This design was run with modified .lib files in place of the original ASAP7 PDK's. Gate delays, capacitances and power were changed (see the excerpt below), so these are not the results of the original ASAP7. The PDK's .lef, .gds and wire RC files are unchanged.

==> src/rtl/fix_tx_pkg.sv <==
// Shared constants for the FIX transmit loader: FSM encodings, register map,
// command/status bit positions and the STATUS packing helper.
package fix_tx_pkg;

    typedef logic [2:0] state_t;

    localparam state_t ST_IDLE  = 3'd0;
    localparam state_t ST_FETCH = 3'd1;
    localparam state_t ST_WAIT  = 3'd2;
    localparam state_t ST_SEND  = 3'd3;
    localparam state_t ST_DONE  = 3'd4;

    localparam logic [2:0] REG_CTRL  = 3'd0;
    localparam logic [2:0] REG_DATA  = 3'd1;
    localparam logic [2:0] REG_COUNT = 3'd2;
    localparam logic [2:0] REG_DEST  = 3'd3;

    localparam int CMD_START = 0;
    localparam int CMD_CLEAR = 1;

    localparam int STAT_BUSY  = 0;
    localparam int STAT_DONE  = 1;
    localparam int STAT_OVF   = 2;
    localparam int STAT_REJ   = 3;
    localparam int STAT_EMPTY = 4;

    function automatic logic [7:0] pack_status(input logic busy, input logic done,
                                               input logic ovf, input logic rej,
                                               input logic empty);
        logic [7:0] s;
        s             = 8'h00;
        s[STAT_BUSY]  = busy;
        s[STAT_DONE]  = done;
        s[STAT_OVF]   = ovf;
        s[STAT_REJ]   = rej;
        s[STAT_EMPTY] = empty;
        return s;
    endfunction

endpackage

==> src/rtl/ram.sv <==
// Single-port synchronous RAM with registered read data (one-cycle read latency).
module ram #(
    parameter int ADDR_WIDTH = 8,
    parameter int DATA_WIDTH = 8
) (
    input  logic                  clk,
    input  logic                  we,
    input  logic [DATA_WIDTH-1:0] data,
    input  logic [ADDR_WIDTH-1:0] addr,
    output logic [DATA_WIDTH-1:0] q
);

    logic [DATA_WIDTH-1:0] mem_r [2**ADDR_WIDTH];

    // Write port plus registered read of the addressed word.
    always_ff @(posedge clk) begin
        if (we) begin
            mem_r[addr] <= data;
        end
        q <= mem_r[addr];
    end

endmodule

==> src/rtl/fix_tx_loader.sv <==
// Host-written FIX message buffer that streams its bytes to the engine over a
// valid/ready handshake once the host issues START.
module fix_tx_loader
    import fix_tx_pkg::*;
#(
    parameter int ADDR_WIDTH = 8,
    parameter int DATA_WIDTH = 8
) (
    input  logic                  clk,
    input  logic                  reset,
    input  logic [2:0]            slave_address,
    input  logic                  slave_read,
    output logic [7:0]            slave_readdata,
    input  logic                  slave_write,
    input  logic [DATA_WIDTH-1:0] slave_writedata,
    output logic [DATA_WIDTH-1:0] msg_data,
    output logic                  msg_valid,
    input  logic                  msg_ready,
    output logic                  msg_last,
    output logic                  msg_dest,
    output logic                  msg_done
);

    localparam int CNT_W = ADDR_WIDTH + 1;
    localparam logic [CNT_W-1:0]      CNT_ZERO = CNT_W'(0);
    localparam logic [CNT_W-1:0]      CNT_ONE  = CNT_W'(1);
    localparam logic [CNT_W-1:0]      CNT_FULL = CNT_W'(2**ADDR_WIDTH);
    localparam logic [ADDR_WIDTH-1:0] PTR_ZERO = ADDR_WIDTH'(0);
    localparam logic [ADDR_WIDTH-1:0] PTR_ONE  = ADDR_WIDTH'(1);

    state_t                state_r;
    logic [CNT_W-1:0]      count_r;
    logic [ADDR_WIDTH-1:0] wr_ptr_r;
    logic [ADDR_WIDTH-1:0] rd_ptr_r;
    logic                  dest_r;
    logic                  done_flag_r;
    logic                  ovf_r;
    logic                  rej_r;

    logic                  busy_s;
    logic                  empty_s;
    logic                  full_s;
    logic                  last_s;
    logic                  ctrl_wr_s;
    logic                  data_wr_s;
    logic                  dest_wr_s;
    logic                  start_s;
    logic                  clear_s;
    logic                  ram_we_s;
    logic [ADDR_WIDTH-1:0] ram_addr_s;
    logic [DATA_WIDTH-1:0] ram_q_s;

    assign busy_s    = (state_r != ST_IDLE);
    assign empty_s   = (count_r == CNT_ZERO);
    assign full_s    = (count_r == CNT_FULL);
    assign last_s    = ({1'b0, rd_ptr_r} == (count_r - CNT_ONE));
    assign ctrl_wr_s = slave_write && (slave_address == REG_CTRL);
    assign data_wr_s = slave_write && (slave_address == REG_DATA);
    assign dest_wr_s = slave_write && (slave_address == REG_DEST);
    assign start_s   = ctrl_wr_s && slave_writedata[CMD_START];
    assign clear_s   = ctrl_wr_s && slave_writedata[CMD_CLEAR];

    // Writes are barred while busy, so the single RAM port never contends.
    assign ram_we_s   = data_wr_s && !busy_s && !full_s && !reset;
    assign ram_addr_s = busy_s ? rd_ptr_r : wr_ptr_r;

    ram #(
        .ADDR_WIDTH(ADDR_WIDTH),
        .DATA_WIDTH(DATA_WIDTH)
    ) buffer (
        .clk (clk),
        .we  (ram_we_s),
        .data(slave_writedata),
        .addr(ram_addr_s),
        .q   (ram_q_s)
    );

    // Buffer bookkeeping, sticky flags and the streaming FSM.
    always_ff @(posedge clk) begin
        if (reset) begin
            state_r     <= ST_IDLE;
            count_r     <= CNT_ZERO;
            wr_ptr_r    <= PTR_ZERO;
            rd_ptr_r    <= PTR_ZERO;
            dest_r      <= 1'b0;
            done_flag_r <= 1'b0;
            ovf_r       <= 1'b0;
            rej_r       <= 1'b0;
            msg_data    <= DATA_WIDTH'(0);
            msg_valid   <= 1'b0;
            msg_last    <= 1'b0;
            msg_dest    <= 1'b0;
            msg_done    <= 1'b0;
        end else if (clear_s) begin
            state_r     <= ST_IDLE;
            count_r     <= CNT_ZERO;
            wr_ptr_r    <= PTR_ZERO;
            rd_ptr_r    <= PTR_ZERO;
            done_flag_r <= 1'b0;
            ovf_r       <= 1'b0;
            rej_r       <= 1'b0;
            msg_valid   <= 1'b0;
            msg_last    <= 1'b0;
            msg_done    <= 1'b0;
        end else begin
            msg_done <= 1'b0;
            if (dest_wr_s) begin
                if (busy_s) rej_r  <= 1'b1;
                else        dest_r <= slave_writedata[0];
            end
            if (data_wr_s) begin
                if (busy_s) begin
                    rej_r <= 1'b1;
                end else if (full_s) begin
                    ovf_r <= 1'b1;
                end else begin
                    count_r  <= count_r + CNT_ONE;
                    wr_ptr_r <= wr_ptr_r + PTR_ONE;
                end
            end
            if (start_s && busy_s) begin
                rej_r <= 1'b1;
            end
            case (state_r)
                ST_IDLE: begin
                    if (start_s && !empty_s) begin
                        msg_dest    <= dest_r;
                        done_flag_r <= 1'b0;
                        rd_ptr_r    <= PTR_ZERO;
                        state_r     <= ST_FETCH;
                    end
                end
                ST_FETCH: state_r <= ST_WAIT;
                ST_WAIT: begin
                    msg_data  <= ram_q_s;
                    msg_last  <= last_s;
                    msg_valid <= 1'b1;
                    state_r   <= ST_SEND;
                end
                ST_SEND: begin
                    if (msg_ready) begin
                        msg_valid <= 1'b0;
                        msg_last  <= 1'b0;
                        if (last_s) begin
                            msg_done <= 1'b1;
                            state_r  <= ST_DONE;
                        end else begin
                            rd_ptr_r <= rd_ptr_r + PTR_ONE;
                            state_r  <= ST_FETCH;
                        end
                    end
                end
                ST_DONE: begin
                    done_flag_r <= 1'b1;
                    count_r     <= CNT_ZERO;
                    wr_ptr_r    <= PTR_ZERO;
                    state_r     <= ST_IDLE;
                end
                default: state_r <= ST_IDLE;
            endcase
        end
    end

    // Registered read data: STATUS/COUNT/DEST as seen at the read edge.
    always_ff @(posedge clk) begin
        if (reset) begin
            slave_readdata <= 8'h00;
        end else if (slave_read) begin
            case (slave_address)
                REG_CTRL:  slave_readdata <= pack_status(busy_s, done_flag_r, ovf_r, rej_r, empty_s);
                REG_COUNT: slave_readdata <= 8'(count_r);
                REG_DEST:  slave_readdata <= {7'b0000000, dest_r};
                default:   slave_readdata <= 8'h00;
            endcase
        end else begin
            slave_readdata <= 8'h00;
        end
    end

endmodule
==> config.mk <==
export PLATFORM = asap7
export DESIGN_NAME = fix_tx_loader
export DESIGN_NICKNAME = d
export VERILOG_FILES = /design/src/rtl/fix_tx_pkg.sv /design/src/rtl/ram.sv /design/src/rtl/fix_tx_loader.sv
export SDC_FILE = /design/constraint.sdc
export NUM_CORES = 2
export LEC_CHECK = 0
export ABC_AREA = 1
export ABC_CLOCK_PERIOD_IN_PS = 300
export BC_NLDM_LIB_FILES = /design/modified/asap7sc7p5t_AO_RVT_FF_nldm_211120.lib /design/modified/asap7sc7p5t_INVBUF_RVT_FF_nldm_220122.lib /design/modified/asap7sc7p5t_OA_RVT_FF_nldm_211120.lib /design/modified/asap7sc7p5t_SIMPLE_RVT_FF_nldm_211120.lib /design/modified/asap7sc7p5t_SEQ_RVT_FF_nldm_220123.lib
export BUFFER_PORTS_ARGS = -buffer_cell BUFx2_ASAP7_75t_R
export CAP_MARGIN = 5
export CORE_MARGIN = 1.2
export CORE_UTILIZATION = 50
export CORNER = BC
export CTS_CLUSTER_SIZE = 24
export DETAILED_ROUTE_END_ITERATION = 7
export MAX_ROUTING_LAYER = M5
export PLACE_DENSITY = 0.68
export SLEW_MARGIN = 40
export SYNTH_ARGS = -nofsm -noshare
export SYNTH_HDL_FRONTEND = slang
export SYNTH_SLANG_ARGS = --single-unit
==> constraint.sdc <==
# times in ps, capacitances in fF
create_clock -name clk -period 300 [get_ports clk]
set_clock_uncertainty 5 [all_clocks]
set_input_delay 30 -clock clk [delete_from_list [all_inputs] [get_ports clk]]
set_output_delay 30 -clock clk [all_outputs]
set_load 2 [all_outputs]
==> asap7_excerpts/config.mk <==
# Excerpt of asap7/config.mk
# The design's config.mk overrides what is set with ?=.
export DONT_USE_CELLS          = *x1p*_ASAP7* *xp*_ASAP7*
export DONT_USE_CELLS          += SDF* ICG*
export IO_PLACER_H             ?= M4
export IO_PLACER_V             ?= M5
export MIN_ROUTING_LAYER       ?= M2
export MIN_CLK_ROUTING_LAYER   ?= M4
export MAX_ROUTING_LAYER       ?= M7
==> asap7_excerpts/tech.lef <==
# Excerpt of asap7/lef/asap7_tech_1x_201209.lef
LAYER M1
  TYPE ROUTING ;
  DIRECTION VERTICAL ;
  PITCH 0.036 ;
  WIDTH 0.018 ;
END M1
LAYER M2
  TYPE ROUTING ;
  DIRECTION HORIZONTAL ;
  WIDTH 0.018 ;
  PITCH 0.045 0.036 ;
END M2
LAYER M3
  TYPE ROUTING ;
  DIRECTION VERTICAL ;
  PITCH 0.036 ;
  WIDTH 0.018 ;
END M3
LAYER M4
  TYPE ROUTING ;
  DIRECTION HORIZONTAL ;
  PITCH 0.048 ;
  WIDTH 0.024 ;
END M4
LAYER M5
  TYPE ROUTING ;
  DIRECTION VERTICAL ;
  PITCH 0.048 ;
  WIDTH 0.024 ;
END M5
LAYER M6
  TYPE ROUTING ;
  DIRECTION HORIZONTAL ;
  PITCH 0.064 ;
  WIDTH 0.032 ;
END M6
LAYER M7
  TYPE ROUTING ;
  DIRECTION VERTICAL ;
  PITCH 0.064 ;
  WIDTH 0.032 ;
  TYPE ROUTING ;
  DIRECTION VERTICAL ;
END M7
# Excerpt of asap7/lef/asap7sc7p5t_28_R_1x_220121a.lef
SITE asap7sc7p5t
  CLASS CORE ;
  SIZE 0.054 BY 0.270 ;
END asap7sc7p5t
==> asap7_excerpts/setRC.tcl <==
# Excerpt of asap7/setRC.tcl
# Resistance in kohm and capacitance in fF, per um of wire. Final timing uses extracted values instead.
set_layer_rc -layer M2 -resistance 4.62311E-02 -capacitance 1.84542E-01
set_layer_rc -layer M3 -resistance 3.63251E-02 -capacitance 1.53955E-01
set_layer_rc -layer M4 -resistance 2.03083E-02 -capacitance 1.89434E-01
set_layer_rc -layer M5 -resistance 1.93005E-02 -capacitance 1.71593E-01
set_layer_rc -layer M6 -resistance 1.18619E-02 -capacitance 1.76146E-01
set_layer_rc -layer M7 -resistance 1.25311E-02 -capacitance 1.47030E-01
set_wire_rc -signal -resistance 3.23151E-02 -capacitance 1.73323E-01
set_wire_rc -clock -resistance 5.13971E-02 -capacitance 1.44549E-01
==> asap7_excerpts/modified/cells.lib <==
/* modified .lib (not the original values) */
/* Excerpt of the modified library that the flow read. It holds, for a selection of cell families,
   the type with the most instances after synthesis. It also covers part of the worst setup path
   after synthesis. Some of that path's arcs have their delay table, with only the index points near
   the path's slews and loads. Of an arc's conditions, only those that set its delay on the path are
   kept. The other tables are samples, cut to their first index points. All files have the units and
   conditions of the first. Other cells, attributes and tables are omitted. */
/* /design/modified/asap7sc7p5t_AO_RVT_FF_nldm_211120.lib (modified) */
library (asap7sc7p5t_AO_RVT_FF_nldm_211120) {
  delay_model : table_lookup;
  capacitive_load_unit (1,ff);
  leakage_power_unit : "1pW";
  time_unit : "1ps";
  voltage_unit : "1V";
  input_threshold_pct_fall : 50;
  input_threshold_pct_rise : 50;
  nom_voltage : 0.77;
  output_threshold_pct_fall : 50;
  output_threshold_pct_rise : 50;
  slew_lower_threshold_pct_fall : 10;
  slew_lower_threshold_pct_rise : 10;
  slew_upper_threshold_pct_fall : 90;
  slew_upper_threshold_pct_rise : 90;
  lu_table_template (delay_template_7x7_x1) {
    variable_1 : input_net_transition;
    variable_2 : total_output_net_capacitance;
  }
  power_lut_template (power_template_7x7_x1) {
    variable_1 : input_transition_time;
    variable_2 : total_output_net_capacitance;
  }
  cell (AOI21x1_ASAP7_75t_R) {
    area : 0.11664;
    leakage_power () {
      value : 48.4756;
    }
    pin (Y) {
      direction : output;
      function : "(!A1 * !B) + (!A2 * !B)";
      timing () {
        related_pin : "A2";
        timing_sense : negative_unate;
        timing_type : combinational;
        cell_rise (delay_template_7x7_x1) {
          index_1 ("5, 10, 20");
          index_2 ("0.36, 0.72, 1.44, 2.88");
          values ( \
            "4.8319, 5.53044, 6.8897, 9.59154", \
            "5.66885, 6.40609, 7.78384, 10.4834", \
            "6.8583, 7.72668, 9.31852, 12.2369" \
          );
        }
      }
      internal_power () {
        related_pin : "B";
        when : "(!A1 * !A2)";
        rise_power (power_template_7x7_x1) {
          index_1 ("5, 10, 20");
          index_2 ("0.36, 0.72");
          values ( \
            "0.230608, 0.234003", \
            "0.226727, 0.228611", \
            "0.229741, 0.230415" \
          );
        }
      }
    }
    pin (A1) {
      direction : input;
      capacitance : 1.09102;
      rise_capacitance : 1.07649;
      fall_capacitance : 1.09102;
    }
    pin (A2) {
      direction : input;
      capacitance : 0.958998;
      rise_capacitance : 0.958179;
      fall_capacitance : 0.958998;
    }
    pin (B) {
      direction : input;
      capacitance : 1.09263;
      rise_capacitance : 1.09263;
      fall_capacitance : 1.09043;
    }
  }
}
/* /design/modified/asap7sc7p5t_INVBUF_RVT_FF_nldm_220122.lib (modified) */
library (asap7sc7p5t_INVBUF_RVT_FF_nldm_211120) {
  lu_table_template (delay_template_7x7_x1) {
    variable_1 : input_net_transition;
    variable_2 : total_output_net_capacitance;
  }
  cell (BUFx2_ASAP7_75t_R) {
    area : 0.0729;
    leakage_power () {
      value : 80.0203;
    }
    pin (Y) {
      direction : output;
      function : "A";
    }
    pin (A) {
      direction : input;
      capacitance : 0.646287;
      rise_capacitance : 0.646287;
      fall_capacitance : 0.645911;
    }
  }
  cell (BUFx3_ASAP7_75t_R) {
    area : 0.08748;
    pin (Y) {
      direction : output;
      function : "A";
      timing () {
        related_pin : "A";
        timing_sense : positive_unate;
        timing_type : combinational;
        cell_rise (delay_template_7x7_x1) {
          index_1 ("5, 10, 20");
          index_2 ("5.76, 11.52, 23.04");
          values ( \
            "13.9049, 18.4756, 27.3186", \
            "15.1914, 19.7555, 28.5997", \
            "17.5392, 22.0663, 30.9135" \
          );
        }
      }
    }
    pin (A) {
      direction : input;
      capacitance : 0.776735;
      rise_capacitance : 0.77657;
      fall_capacitance : 0.776735;
    }
  }
  cell (INVx1_ASAP7_75t_R) {
    area : 0.04374;
    leakage_power () {
      value : 41.4226;
    }
    pin (Y) {
      direction : output;
      function : "!A";
    }
    pin (A) {
      direction : input;
      capacitance : 0.717902;
      rise_capacitance : 0.717862;
      fall_capacitance : 0.717902;
    }
  }
  cell (INVx2_ASAP7_75t_R) {
    area : 0.05832;
    pin (Y) {
      direction : output;
      function : "!A";
      timing () {
        related_pin : "A";
        timing_sense : negative_unate;
        timing_type : combinational;
        cell_rise (delay_template_7x7_x1) {
          index_1 ("20, 40, 80");
          index_2 ("2.88, 5.76, 11.52");
          values ( \
            "9.79872, 13.7798, 20.4179", \
            "13.0075, 18.4093, 26.3988", \
            "17.5429, 24.7368, 35.546" \
          );
        }
      }
    }
    pin (A) {
      direction : input;
      capacitance : 1.38647;
      rise_capacitance : 1.38546;
      fall_capacitance : 1.38647;
    }
  }
}
/* /design/modified/asap7sc7p5t_OA_RVT_FF_nldm_211120.lib (modified) */
library (asap7sc7p5t_OA_RVT_FF_nldm_211120) {
  lu_table_template (delay_template_7x7_x1) {
    variable_1 : input_net_transition;
    variable_2 : total_output_net_capacitance;
  }
  power_lut_template (power_template_7x7_x1) {
    variable_1 : input_transition_time;
    variable_2 : total_output_net_capacitance;
  }
  cell (OAI21x1_ASAP7_75t_R) {
    area : 0.11664;
    leakage_power () {
      value : 70.5124;
    }
    pin (Y) {
      direction : output;
      function : "(!A1 * !A2) + (!B)";
      timing () {
        related_pin : "B";
        timing_sense : negative_unate;
        timing_type : combinational;
        when : "(!A1 * A2)";
        cell_fall (delay_template_7x7_x1) {
          index_1 ("20, 40");
          index_2 ("0.72, 1.44");
          values ( \
            "7.34915, 8.92156", \
            "9.19995, 11.2528" \
          );
        }
      }
      internal_power () {
        related_pin : "B";
        when : "(!A1 * A2)";
        rise_power (power_template_7x7_x1) {
          index_1 ("5, 10, 20");
          index_2 ("0.72, 1.44");
          values ( \
            "0.291415, 0.29705", \
            "0.284664, 0.288064", \
            "0.284745, 0.287325" \
          );
        }
      }
    }
    pin (A1) {
      direction : input;
      capacitance : 1.5614;
      rise_capacitance : 1.5614;
      fall_capacitance : 1.5434;
    }
    pin (A2) {
      direction : input;
      capacitance : 1.35944;
      rise_capacitance : 1.35779;
      fall_capacitance : 1.35944;
    }
    pin (B) {
      direction : input;
      capacitance : 1.7374;
      rise_capacitance : 1.73662;
      fall_capacitance : 1.7374;
    }
  }
}
/* /design/modified/asap7sc7p5t_SIMPLE_RVT_FF_nldm_211120.lib (modified) */
library (asap7sc7p5t_SIMPLE_RVT_FF_nldm_250407) {
  lu_table_template (delay_template_7x7) {
    variable_1 : input_net_transition;
    variable_2 : total_output_net_capacitance;
  }
  cell (AND3x1_ASAP7_75t_R) {
    area : 0.08748;
    cell_leakage_power : 55.4548;
    leakage_power () {
      value : 55.4548;
    }
    pin (Y) {
      direction : output;
      function : "(A * B * C)";
      timing () {
        related_pin : "A";
        timing_sense : positive_unate;
        timing_type : combinational;
        cell_rise (delay_template_7x7) {
          index_1 ("5, 10, 20");
          index_2 ("0.72, 1.44, 2.88");
          values ( \
            "14.5913, 16.9628, 21.0122", \
            "15.7546, 18.1128, 22.156", \
            "18.0604, 20.431, 24.4869" \
          );
        }
      }
    }
    pin (A) {
      direction : input;
      capacitance : 0.646789;
      rise_capacitance : 0.645898;
      fall_capacitance : 0.646789;
    }
    pin (B) {
      direction : input;
      capacitance : 0.606323;
      rise_capacitance : 0.606323;
      fall_capacitance : 0.595263;
    }
    pin (C) {
      direction : input;
      capacitance : 0.638963;
      rise_capacitance : 0.638963;
      fall_capacitance : 0.627143;
    }
  }
  cell (NAND2x1_ASAP7_75t_R) {
    area : 0.08748;
    cell_leakage_power : 65.7205;
    leakage_power () {
      value : 65.7205;
    }
    pin (Y) {
      direction : output;
      function : "(!A) + (!B)";
      timing () {
        related_pin : "A";
        timing_sense : negative_unate;
        timing_type : combinational;
        cell_rise (delay_template_7x7) {
          index_1 ("5, 10, 20");
          index_2 ("0.72, 1.44");
          values ( \
            "6.20395, 7.80576", \
            "7.51518, 9.12656", \
            "9.83544, 11.7527" \
          );
        }
      }
    }
    pin (A) {
      direction : input;
      capacitance : 0.938713;
      rise_capacitance : 0.938713;
      fall_capacitance : 0.90942;
    }
    pin (B) {
      direction : input;
      capacitance : 0.940078;
      rise_capacitance : 0.938678;
      fall_capacitance : 0.940078;
    }
  }
  cell (NOR2x1_ASAP7_75t_R) {
    area : 0.08748;
    cell_leakage_power : 59.176;
    leakage_power () {
      value : 59.176;
    }
    pin (Y) {
      direction : output;
      function : "(!A * !B)";
    }
    pin (A) {
      direction : input;
      capacitance : 0.947813;
      rise_capacitance : 0.915893;
      fall_capacitance : 0.947813;
    }
    pin (B) {
      direction : input;
      capacitance : 0.960645;
      rise_capacitance : 0.960645;
      fall_capacitance : 0.95894;
    }
  }
  cell (NOR2x2_ASAP7_75t_R) {
    area : 0.1458;
    pin (Y) {
      direction : output;
      function : "(!A * !B)";
      timing () {
        related_pin : "A";
        timing_sense : negative_unate;
        timing_type : combinational;
        cell_fall (delay_template_7x7) {
          index_1 ("5, 10, 20");
          index_2 ("1.44, 2.88, 5.76");
          values ( \
            "7.00197, 8.81943, 12.3165", \
            "8.53113, 10.3671, 13.8846", \
            "10.8228, 13.1502, 17.0568" \
          );
        }
      }
    }
    pin (A) {
      direction : input;
      capacitance : 1.83423;
      rise_capacitance : 1.77374;
      fall_capacitance : 1.83423;
    }
    pin (B) {
      direction : input;
      capacitance : 1.93712;
      rise_capacitance : 1.93712;
      fall_capacitance : 1.93345;
    }
  }
  cell (OR2x2_ASAP7_75t_R) {
    area : 0.08748;
    cell_leakage_power : 92.9151;
    leakage_power () {
      value : 92.9151;
    }
    pin (Y) {
      direction : output;
      function : "(A) + (B)";
      timing () {
        related_pin : "A";
        timing_sense : positive_unate;
        timing_type : combinational;
        cell_rise (delay_template_7x7) {
          index_1 ("10, 20");
          index_2 ("1.44, 2.88");
          values ( \
            "9.03131, 10.3704", \
            "10.708, 12.047" \
          );
        }
      }
    }
    pin (A) {
      direction : input;
      capacitance : 0.493742;
      rise_capacitance : 0.482899;
      fall_capacitance : 0.493742;
    }
    pin (B) {
      direction : input;
      capacitance : 0.491956;
      rise_capacitance : 0.491956;
      fall_capacitance : 0.491465;
    }
  }
  cell (XOR2x2_ASAP7_75t_R) {
    area : 0.16038;
    cell_leakage_power : 189.264;
    leakage_power () {
      value : 189.264;
    }
    pin (Y) {
      direction : output;
      function : "(A * !B) + (!A * B)";
      timing () {
        related_pin : "A";
        timing_sense : non_unate;
        timing_type : combinational;
        cell_rise (delay_template_7x7) {
          index_1 ("5, 10");
          index_2 ("1.44, 2.88, 5.76");
          values ( \
            "15.7255, 17.4855, 20.4814", \
            "16.7244, 18.4872, 21.4825" \
          );
        }
      }
    }
    pin (A) {
      direction : input;
      capacitance : 1.07549;
      rise_capacitance : 0.992217;
      fall_capacitance : 1.07549;
    }
    pin (B) {
      direction : input;
      capacitance : 1.16828;
      rise_capacitance : 1.16828;
      fall_capacitance : 1.16122;
    }
  }
}
/* /design/modified/asap7sc7p5t_SEQ_RVT_FF_nldm_220123.lib (modified) */
library (asap7sc7p5t_SEQ_RVT_FF_nldm_220123) {
  lu_table_template (delay_template_7x7) {
    variable_1 : input_net_transition;
    variable_2 : total_output_net_capacitance;
  }
  power_lut_template (passive_power_template_7x1) {
    variable_1 : input_transition_time;
  }
  cell (DFFHQNx1_ASAP7_75t_R) {
    area : 0.2916;
    leakage_power () {
      value : 88.9118;
    }
    pin (QN) {
      direction : output;
      function : "IQN";
      timing () {
        related_pin : "CLK";
        timing_sense : non_unate;
        timing_type : rising_edge;
        cell_fall (delay_template_7x7) {
          index_1 ("5, 10");
          index_2 ("5.76, 11.52");
          values ( \
            "44.8787, 58.0308", \
            "46.2391, 59.378" \
          );
        }
      }
    }
    pin (CLK) {
      direction : input;
      capacitance : 0.485469;
      rise_capacitance : 0.481228;
      fall_capacitance : 0.485469;
      internal_power () {
        when : "(!D * !QN)";
        fall_power (passive_power_template_7x1) {
          index_1 ("5, 10, 20");
          values ( \
            "0.620447, 0.615439, 0.610982" \
          );
        }
      }
    }
    pin (D) {
      direction : input;
      capacitance : 0.577855;
      rise_capacitance : 0.577855;
      fall_capacitance : 0.575908;
    }
    ff (IQN,IQNN) {
      clocked_on : "CLK";
      next_state : "!D";
    }
  }
}
The following results are with the modified .lib, not the original.
After elaboration in Yosys (flattened, before gate mapping)
Memory sizes are Yosys's and may differ from the RTL's. A register that Yosys moved wholly into a read port is not among the register bits.
Cells that the tools add are included.
Widths: inputs -> output; s select.
- register bits after elaboration: 52
- latch bits: 0
- bits in writable memories: 2048
- bits in read-only memories: 0
- input bits: 16
- logic and storage cells: 94
- memories kept: 1
- memories (name ; words ; width ; read ports ; clocked after memory_dff ; wr ports ; line ; RTL):
    buffer.mem_r ; 256 ; 8 ; 1 ; 1 ; 1 ; ram.sv:13 ; logic [DATA_WIDTH-1:0] mem_r [2**ADDR_WIDTH];
- add/sub/neg operators: 4
- multipliers: 0
- div/mod/pow operators: 0
- order comparisons: 0
- eq/ne operators: 12
- shift-type cells: 0
- multiplexer cells: 23
- bitwise logic cells: 6
- reduce and logical (&&, ||, !) cells: 34
- operator list (kind ; number):
    $mux 8 ; 4
    $pmux 8 s3 ; 1
    $add 8x1->8 const B ; 2
    $pmux 8 s2 ; 1
    $eq 3x2->1 const B ; 4
    $pmux 3 s4 ; 1
    $reduce_and 3->1 ; 4
    $logic_and 1x1->1 ; 10
    $mux 1 ; 10
    $add 9x1->9 const B ; 1
    $eq 8x9->1 ; 1
    $eq 9x9->1 const B ; 1
    $logic_not 9->1 ; 1
    $mux 3 ; 3
    $sub 9x1->9 const B ; 1
    $reduce_and 2->1 ; 4
    $eq 3x1->1 const B ; 2
    $logic_not 3->1 ; 2
    $ne 2x2->1 const B ; 3
    $not 1->1 ; 6
    $pmux 1 s2 ; 3
    $reduce_bool 2->1 ; 3
    $logic_not 1->1 ; 4
    $reduce_and 4->1 ; 1
    other kinds (5) ; 6

Depth between registers and ports, before layout
- depth after elaboration: 7
- gate-level depth with buffers: 16
- depth with buffers taken out: 14

By module
A second synthesis with hierarchy kept.
- cells, all modules: 12354
- area total of the unflattened synthesis: 1549.402 um^2
- by module, submodules not included (module ; instances ; cells an instance ; area an instance (um^2)):
    ram ; 1 ; 11962 ; 1503.825
    fix_tx_loader ; 1 ; 392 ; 45.577

Least setup slack after synthesis
Ideal clock, no wire load.
- path kind: reg-to-reg
- start: register state_r[1]
- end: register buffer.q[3] (read register of buffer.mem_r)
- setup time: 13.1 ps
- arrival time: 233.9 ps
- data required time: 281.9 ps
- slack: 48.0 ps
- stages on the path, launching flop included: 16
- period minus slack after synthesis: 252.0 ps
- cell sequence: DFFHQNx1 -> INVx2 -> NOR2x2 -> BUFx3 -> OAI21x1 -> BUFx2 -> BUFx3 -> BUFx3 -> OAI21x1 -> AOI21x1 -> NOR2x1 -> AOI21x1 -> NOR2x1 -> AOI21x1 -> OR2x2 -> OR2x2
- cells in the longest elaborated chain, start to end: 2
- ends and longest elaborated chain (item ; line ; RTL):
    start: declaration ; fix_tx_loader.sv:31 ; state_t state_r;
    start signal: assignment ; fix_tx_loader.sv:81 ; state_r <= ST_IDLE;
    start signal: assignment ; fix_tx_loader.sv:95 ; state_r <= ST_IDLE;
    start signal: assignment ; fix_tx_loader.sv:130 ; state_r <= ST_FETCH;
    $reduce_bool 3->1 ; fix_tx_loader.sv:53 ; assign busy_s = (state_r != ST_IDLE);
    $mux 8 ; fix_tx_loader.sv:65 ; assign ram_addr_s = busy_s ? rd_ptr_r : wr_ptr_r;
    end: declaration ; ram.sv:10 ; output logic [DATA_WIDTH-1:0] q
No other way between the ends.
A chain may end at the register's enable or synchronous reset.

Final worst setup path
- start: register state_r[0]
- end: register buffer.q[2] (read register of buffer.mem_r)
Same word-level chain as after synthesis.

Cells and area after synthesis, for the excerpt's cell types
- instances and area (cell type ; number ; total area (um^2)):
    AOI21x1 ; 2743 ; 319.944
    OAI21x1 ; 2578 ; 300.698
    DFFHQNx1 ; 2108 ; 614.693
    NAND2x1 ; 1576 ; 137.868
    NOR2x1 ; 888 ; 77.682
    BUFx2 ; 833 ; 60.726
    NOR2x2 ; 222 ; 32.368
    BUFx3 ; 158 ; 13.822
    INVx1 ; 94 ; 4.112
    AND3x1 ; 26 ; 2.274
    OR2x2 ; 26 ; 2.274
    XOR2x2 ; 18 ; 2.887
    INVx2 ; 4 ; 0.233
    other types (25) ; 843 ; 89.259
    total ; 12117 ; 1658.840

Worst setup path after synthesis, arc by arc
Ideal clock, no wire load.
- path kind: reg-to-reg
- clock arrival at the launching flip-flop: 0.0 ps
- arcs (cell type ; pins ; transitions ; input slew (ps) ; fanout ; load capacitance (fF) ; cell delay (ps) ; output arrival (ps)):
    DFFHQNx1 ; CLK to QN ; rise to fall ; 0.0 ; 7 ; 7.02 ; 46.4 ; 46.4
    INVx2 ; A to Y ; fall to rise ; 39.1 ; 4 ; 3.33 ; 13.7 ; 60.1
    NOR2x2 ; A to Y ; rise to fall ; 16.6 ; 4 ; 2.94 ; 12.3 ; 72.4
    BUFx3 ; A to Y ; fall to fall ; 13.9 ; 10 ; 9.08 ; 19.0 ; 91.4
    OAI21x1 ; A2 to Y ; fall to rise ; 15.6 ; 7 ; 3.82 ; 13.8 ; 105.2
    BUFx2 ; A to Y ; rise to rise ; 22.3 ; 10 ; 6.28 ; 21.2 ; 126.3
    BUFx3 ; A to Y ; rise to rise ; 18.7 ; 10 ; 9.20 ; 19.9 ; 146.3
    BUFx3 ; A to Y ; rise to rise ; 18.5 ; 10 ; 17.37 ; 26.2 ; 172.5
    OAI21x1 ; B to Y ; rise to fall ; 32.4 ; 1 ; 0.96 ; 9.1 ; 181.6
    AOI21x1 ; A2 to Y ; fall to rise ; 10.9 ; 1 ; 0.96 ; 7.0 ; 188.6
    NOR2x1 ; B to Y ; rise to fall ; 11.5 ; 1 ; 0.96 ; 8.1 ; 196.7
    AOI21x1 ; A2 to Y ; fall to rise ; 10.3 ; 1 ; 0.92 ; 6.8 ; 203.5
    NOR2x1 ; A to Y ; rise to fall ; 11.3 ; 1 ; 0.96 ; 9.5 ; 213.0
    AOI21x1 ; A2 to Y ; fall to rise ; 10.3 ; 1 ; 0.48 ; 6.0 ; 219.0
    OR2x2 ; A to Y ; rise to rise ; 11.4 ; 1 ; 0.49 ; 8.4 ; 227.4
    OR2x2 ; B to Y ; rise to rise ; 3.0 ; 1 ; 0.58 ; 6.6 ; 233.9
- arrival time: 233.9 ps
- data required time: 281.9 ps
- slack: 48.0 ps

The following results are with the modified .lib, not the original.
==> flow_metrics.tcl <==
set metrics [dict create \
    fmax_mhz 3360 \
    final_hold_viol_count 0 \
    seqPwrFrac_pct 39.2 \
    synth-seq-area-share_pct 37.06 \
    synth_flop_cell "DFFHQNx1" \
    design_power_total_mw 23.93 \
    rows 212 \
    die_h_um 60.00 \
    critPathRequiredTime_ps 376 \
    n_antenna_cell 0 \
    critPathLaunchType "register" \
    p_sw_mw 8.742 \
    root_buffer "BUFx16f" \
    cts_tree "built" \
    core_area_mm2 0.003292 \
    clock_latency_ps 93 \
    max_slew_margin_pct 37.38 \
    final_cell_area_mm2 0.001756 \
    ant_nets 0 \
    yosysTopAreaCell "DFFHQNx1" \
    start_util_pct 50.39 \
    grt_remaining_overflow 0 \
    synth.top_cells.by_area "DFFHQNx1 (37%), AOI21x1 (19%), OAI21x1 (18%), NAND2x1 (8.3%), NOR2x1 (4.7%)" \
    cp_max_fo 29 \
    fin_nets 12220 \
    fillers 16000 \
    timing.critical_path.from "state_r[0]" \
    synth_nets 12130 \
    rsz0062_at_grt "true" \
    maxSlewViolCount 0 \
    ys_top_cells_by_count "AOI21x1 (2743), OAI21x1 (2578), DFFHQNx1 (2108)" \
    leakage_nw 988.3 \
    via_count 112000 \
    syn_avg_cell_area_um2 0.1369 \
    syn2layout_area_growth_pct 5.863 \
    grt_max_degree 53 \
    layout_min_cycle_time_ps 297.6 \
    cp-end-kind "register" \
    power_density_mw_per_mm2 13630 \
    synth-warning-count 1 \
    finalSetupViolations 0 \
    netlist.area_leader.share_pct 37.06 \
    portBuffers 35 \
    drc 0 \
    grt_pass1_wl_um 60540 \
    clockPowerShare_pct 32.8 \
    irDropWorstVdd_uv 8061 \
    async_reset_ff_share_pct 0 \
    grt_pass1_vias 98090 \
    tightest_slew_ps 200.4 \
    place_congestion 0.6627 \
    r2r_start "state_r[0]" \
    preCtsSetupSlack_ps -10.37 \
    cts_made_buffers 106 \
    die_w_um 60.00 \
    min-delay-start "slave_writedata[5]" \
    p_int_mw 15.19 \
    status "completed" \
    ioPinCount 36 \
    path_clk_slew_ps 14 \
    p_comb_share_pct 28.0 \
    hpwl_um 28640 \
    drt_iter0_drc 1700 \
    yosysUniqueCellTypes 38 \
    synth_seq_cells 2108 \
    h-tree-depth 3 \
    place_area_mm2 0.001675 \
    vias_per_cell 8.685 \
    mappedNetlistArea_mm2 0.001659 \
    finalWorstSetupSlack_ps 2.415 \
    max_cap_viol_count 0 \
    max-clock-path-buffers 4 \
    wl_per_cell_um 3.204 \
    yosysMostFrequentCell "AOI21x1" \
    drive_gt1_share_pct 13.90 \
    critical_path_arrival_ps 373 \
    p_sw_share_pct 36.52 \
    postSynthCellCount 12120 \
    drtPass1Iterations 5 \
    track_usage_pct 17.38 \
    drt_wl_total_um 41320 \
    critical_path_class "register to register" \
    post-route-period-util_pct 99.19 \
    min_path_type "input pin to register" \
    cts_sinks 2108 \
    dieArea_mm2 0.003600 \
]
==> final cells by class <==
cell class	count	area, um2	share of cell area [%]
clock buffer	150	51.23	2.918
clock inverter	11	1.720	0.09797
inverter	104	4.826	0.2748
multi-input combinational	8723	938.9	53.46
sequential	2108	614.7	35.00
tap	638	18.60	1.059
timing repair buffer	1161	126.1	7.183
==> stage by stage <==
stage	hold WS, ps	instances	utilization [%]	setup TNS [ps]
4_1_cts	0.8786	12770	52.77	0
6_report	13.04	12900	53.35	0
3_3_place_gp	26.05	12500	50.90	-77.07
3_5_place_dp	26.30	12500	50.90	-87.29
2_1_floorplan	25.04	12120	-	0
5_1_grt	10.14	12900	53.35	-1.876
==> kinds of logic after synthesis <==
| group | Yosys count | synth area share [%] |
|---|---|---|
| AO/OA/AOI/OAI | 5864 | 40.32 |
| XOR/XNOR | 19 | 0.1837 |
| buffers and inverters | 1286 | 6.450 |
| flip-flops | 2108 | 37.06 |
| AND/OR/NAND/NOR | 2840 | 15.99 |
==> path summary, 6_finish.rpt <==
path,to,slack (ps),depth (start not counted)
max,buffer.q[2],2,16
min,buffer.mem_r[206][5],13,7
max reg2reg,buffer.q[2],2,16
min reg2reg,buffer.mem_r[164][2],26,1
==> power by group through the flow <==
stage | Combinational (mW) | Sequential [mW] | Clock, mW
final | 6.70 | 9.38 | 7.85
after global routing | 6.94 | 9.39 | 8.14
after global placement | 6.46 | 9.70 | 0
after floorplan | 5.15 | 9.67 | 0
after CTS | 6.53 | 9.40 | 7.87
after detailed placement | 6.48 | 9.70 | 0
==> metal layers <==
metal  vias to the layer above  wire length, um  track usage, %
M3                        5870            20820           27.82
M1                       41320                -               -
M7                           -                0               -
M4                         376             3993           2.529
M5                           0              718           1.702
M6                           0                0               -
M2                       64430            15790           32.68
==> cells in the final DEF, fill, tap and decap left out, types with 19 or more instances in the layout <==
cell type and n:
NOR2x1 866, BUFx12f 27, BUFx3 642, INVx1 92
OAI21x1 2578, AO21x1 515, NAND2x2 44, AOI21x1 2743
DFFHQNx1 2107, BUFx2 151, NOR2x2 244, OR4x1 19
AND3x1 26, BUFx6f 344, OR2x2 26, BUFx24 100
NAND2x1 1570
==> worst max-delay path, cell delays in order (launching register included) <==
cell,delay (ps)
DFFHQNx2,45
NAND2x2,16
BUFx6f,13
OAI21x1,15
BUFx6f,21
BUFx3,14
BUFx3,14
BUFx6f,15
AOI21x1,16
OAI21x1,7
AOI21x1,8
NOR2x1,12
AOI21x1,12
NOR2x2,15
AOI21x1,7
OR2x2,9
OR2x2,7
==> sequential cells by signal, indices dropped and copies added, names as in the netlist, 3 cells and up <==
register,cells
buffer.mem_r,2048
count_r,9
buffer.q,8
msg_data,8
rd_ptr_r,8
slave_readdata,8
wr_ptr_r,8
state_r,3
==> what timing repair did <==
item,in CTS,in global routing
setup endpoints to repair,21,282
pin swaps,1,42
gates resized for setup,8,117
gates cloned,0,10
setup buffers,7,110
hold buffers,104,1
endpoints found under the hold margin,1173,1
(Power assumes the default switching activity.)
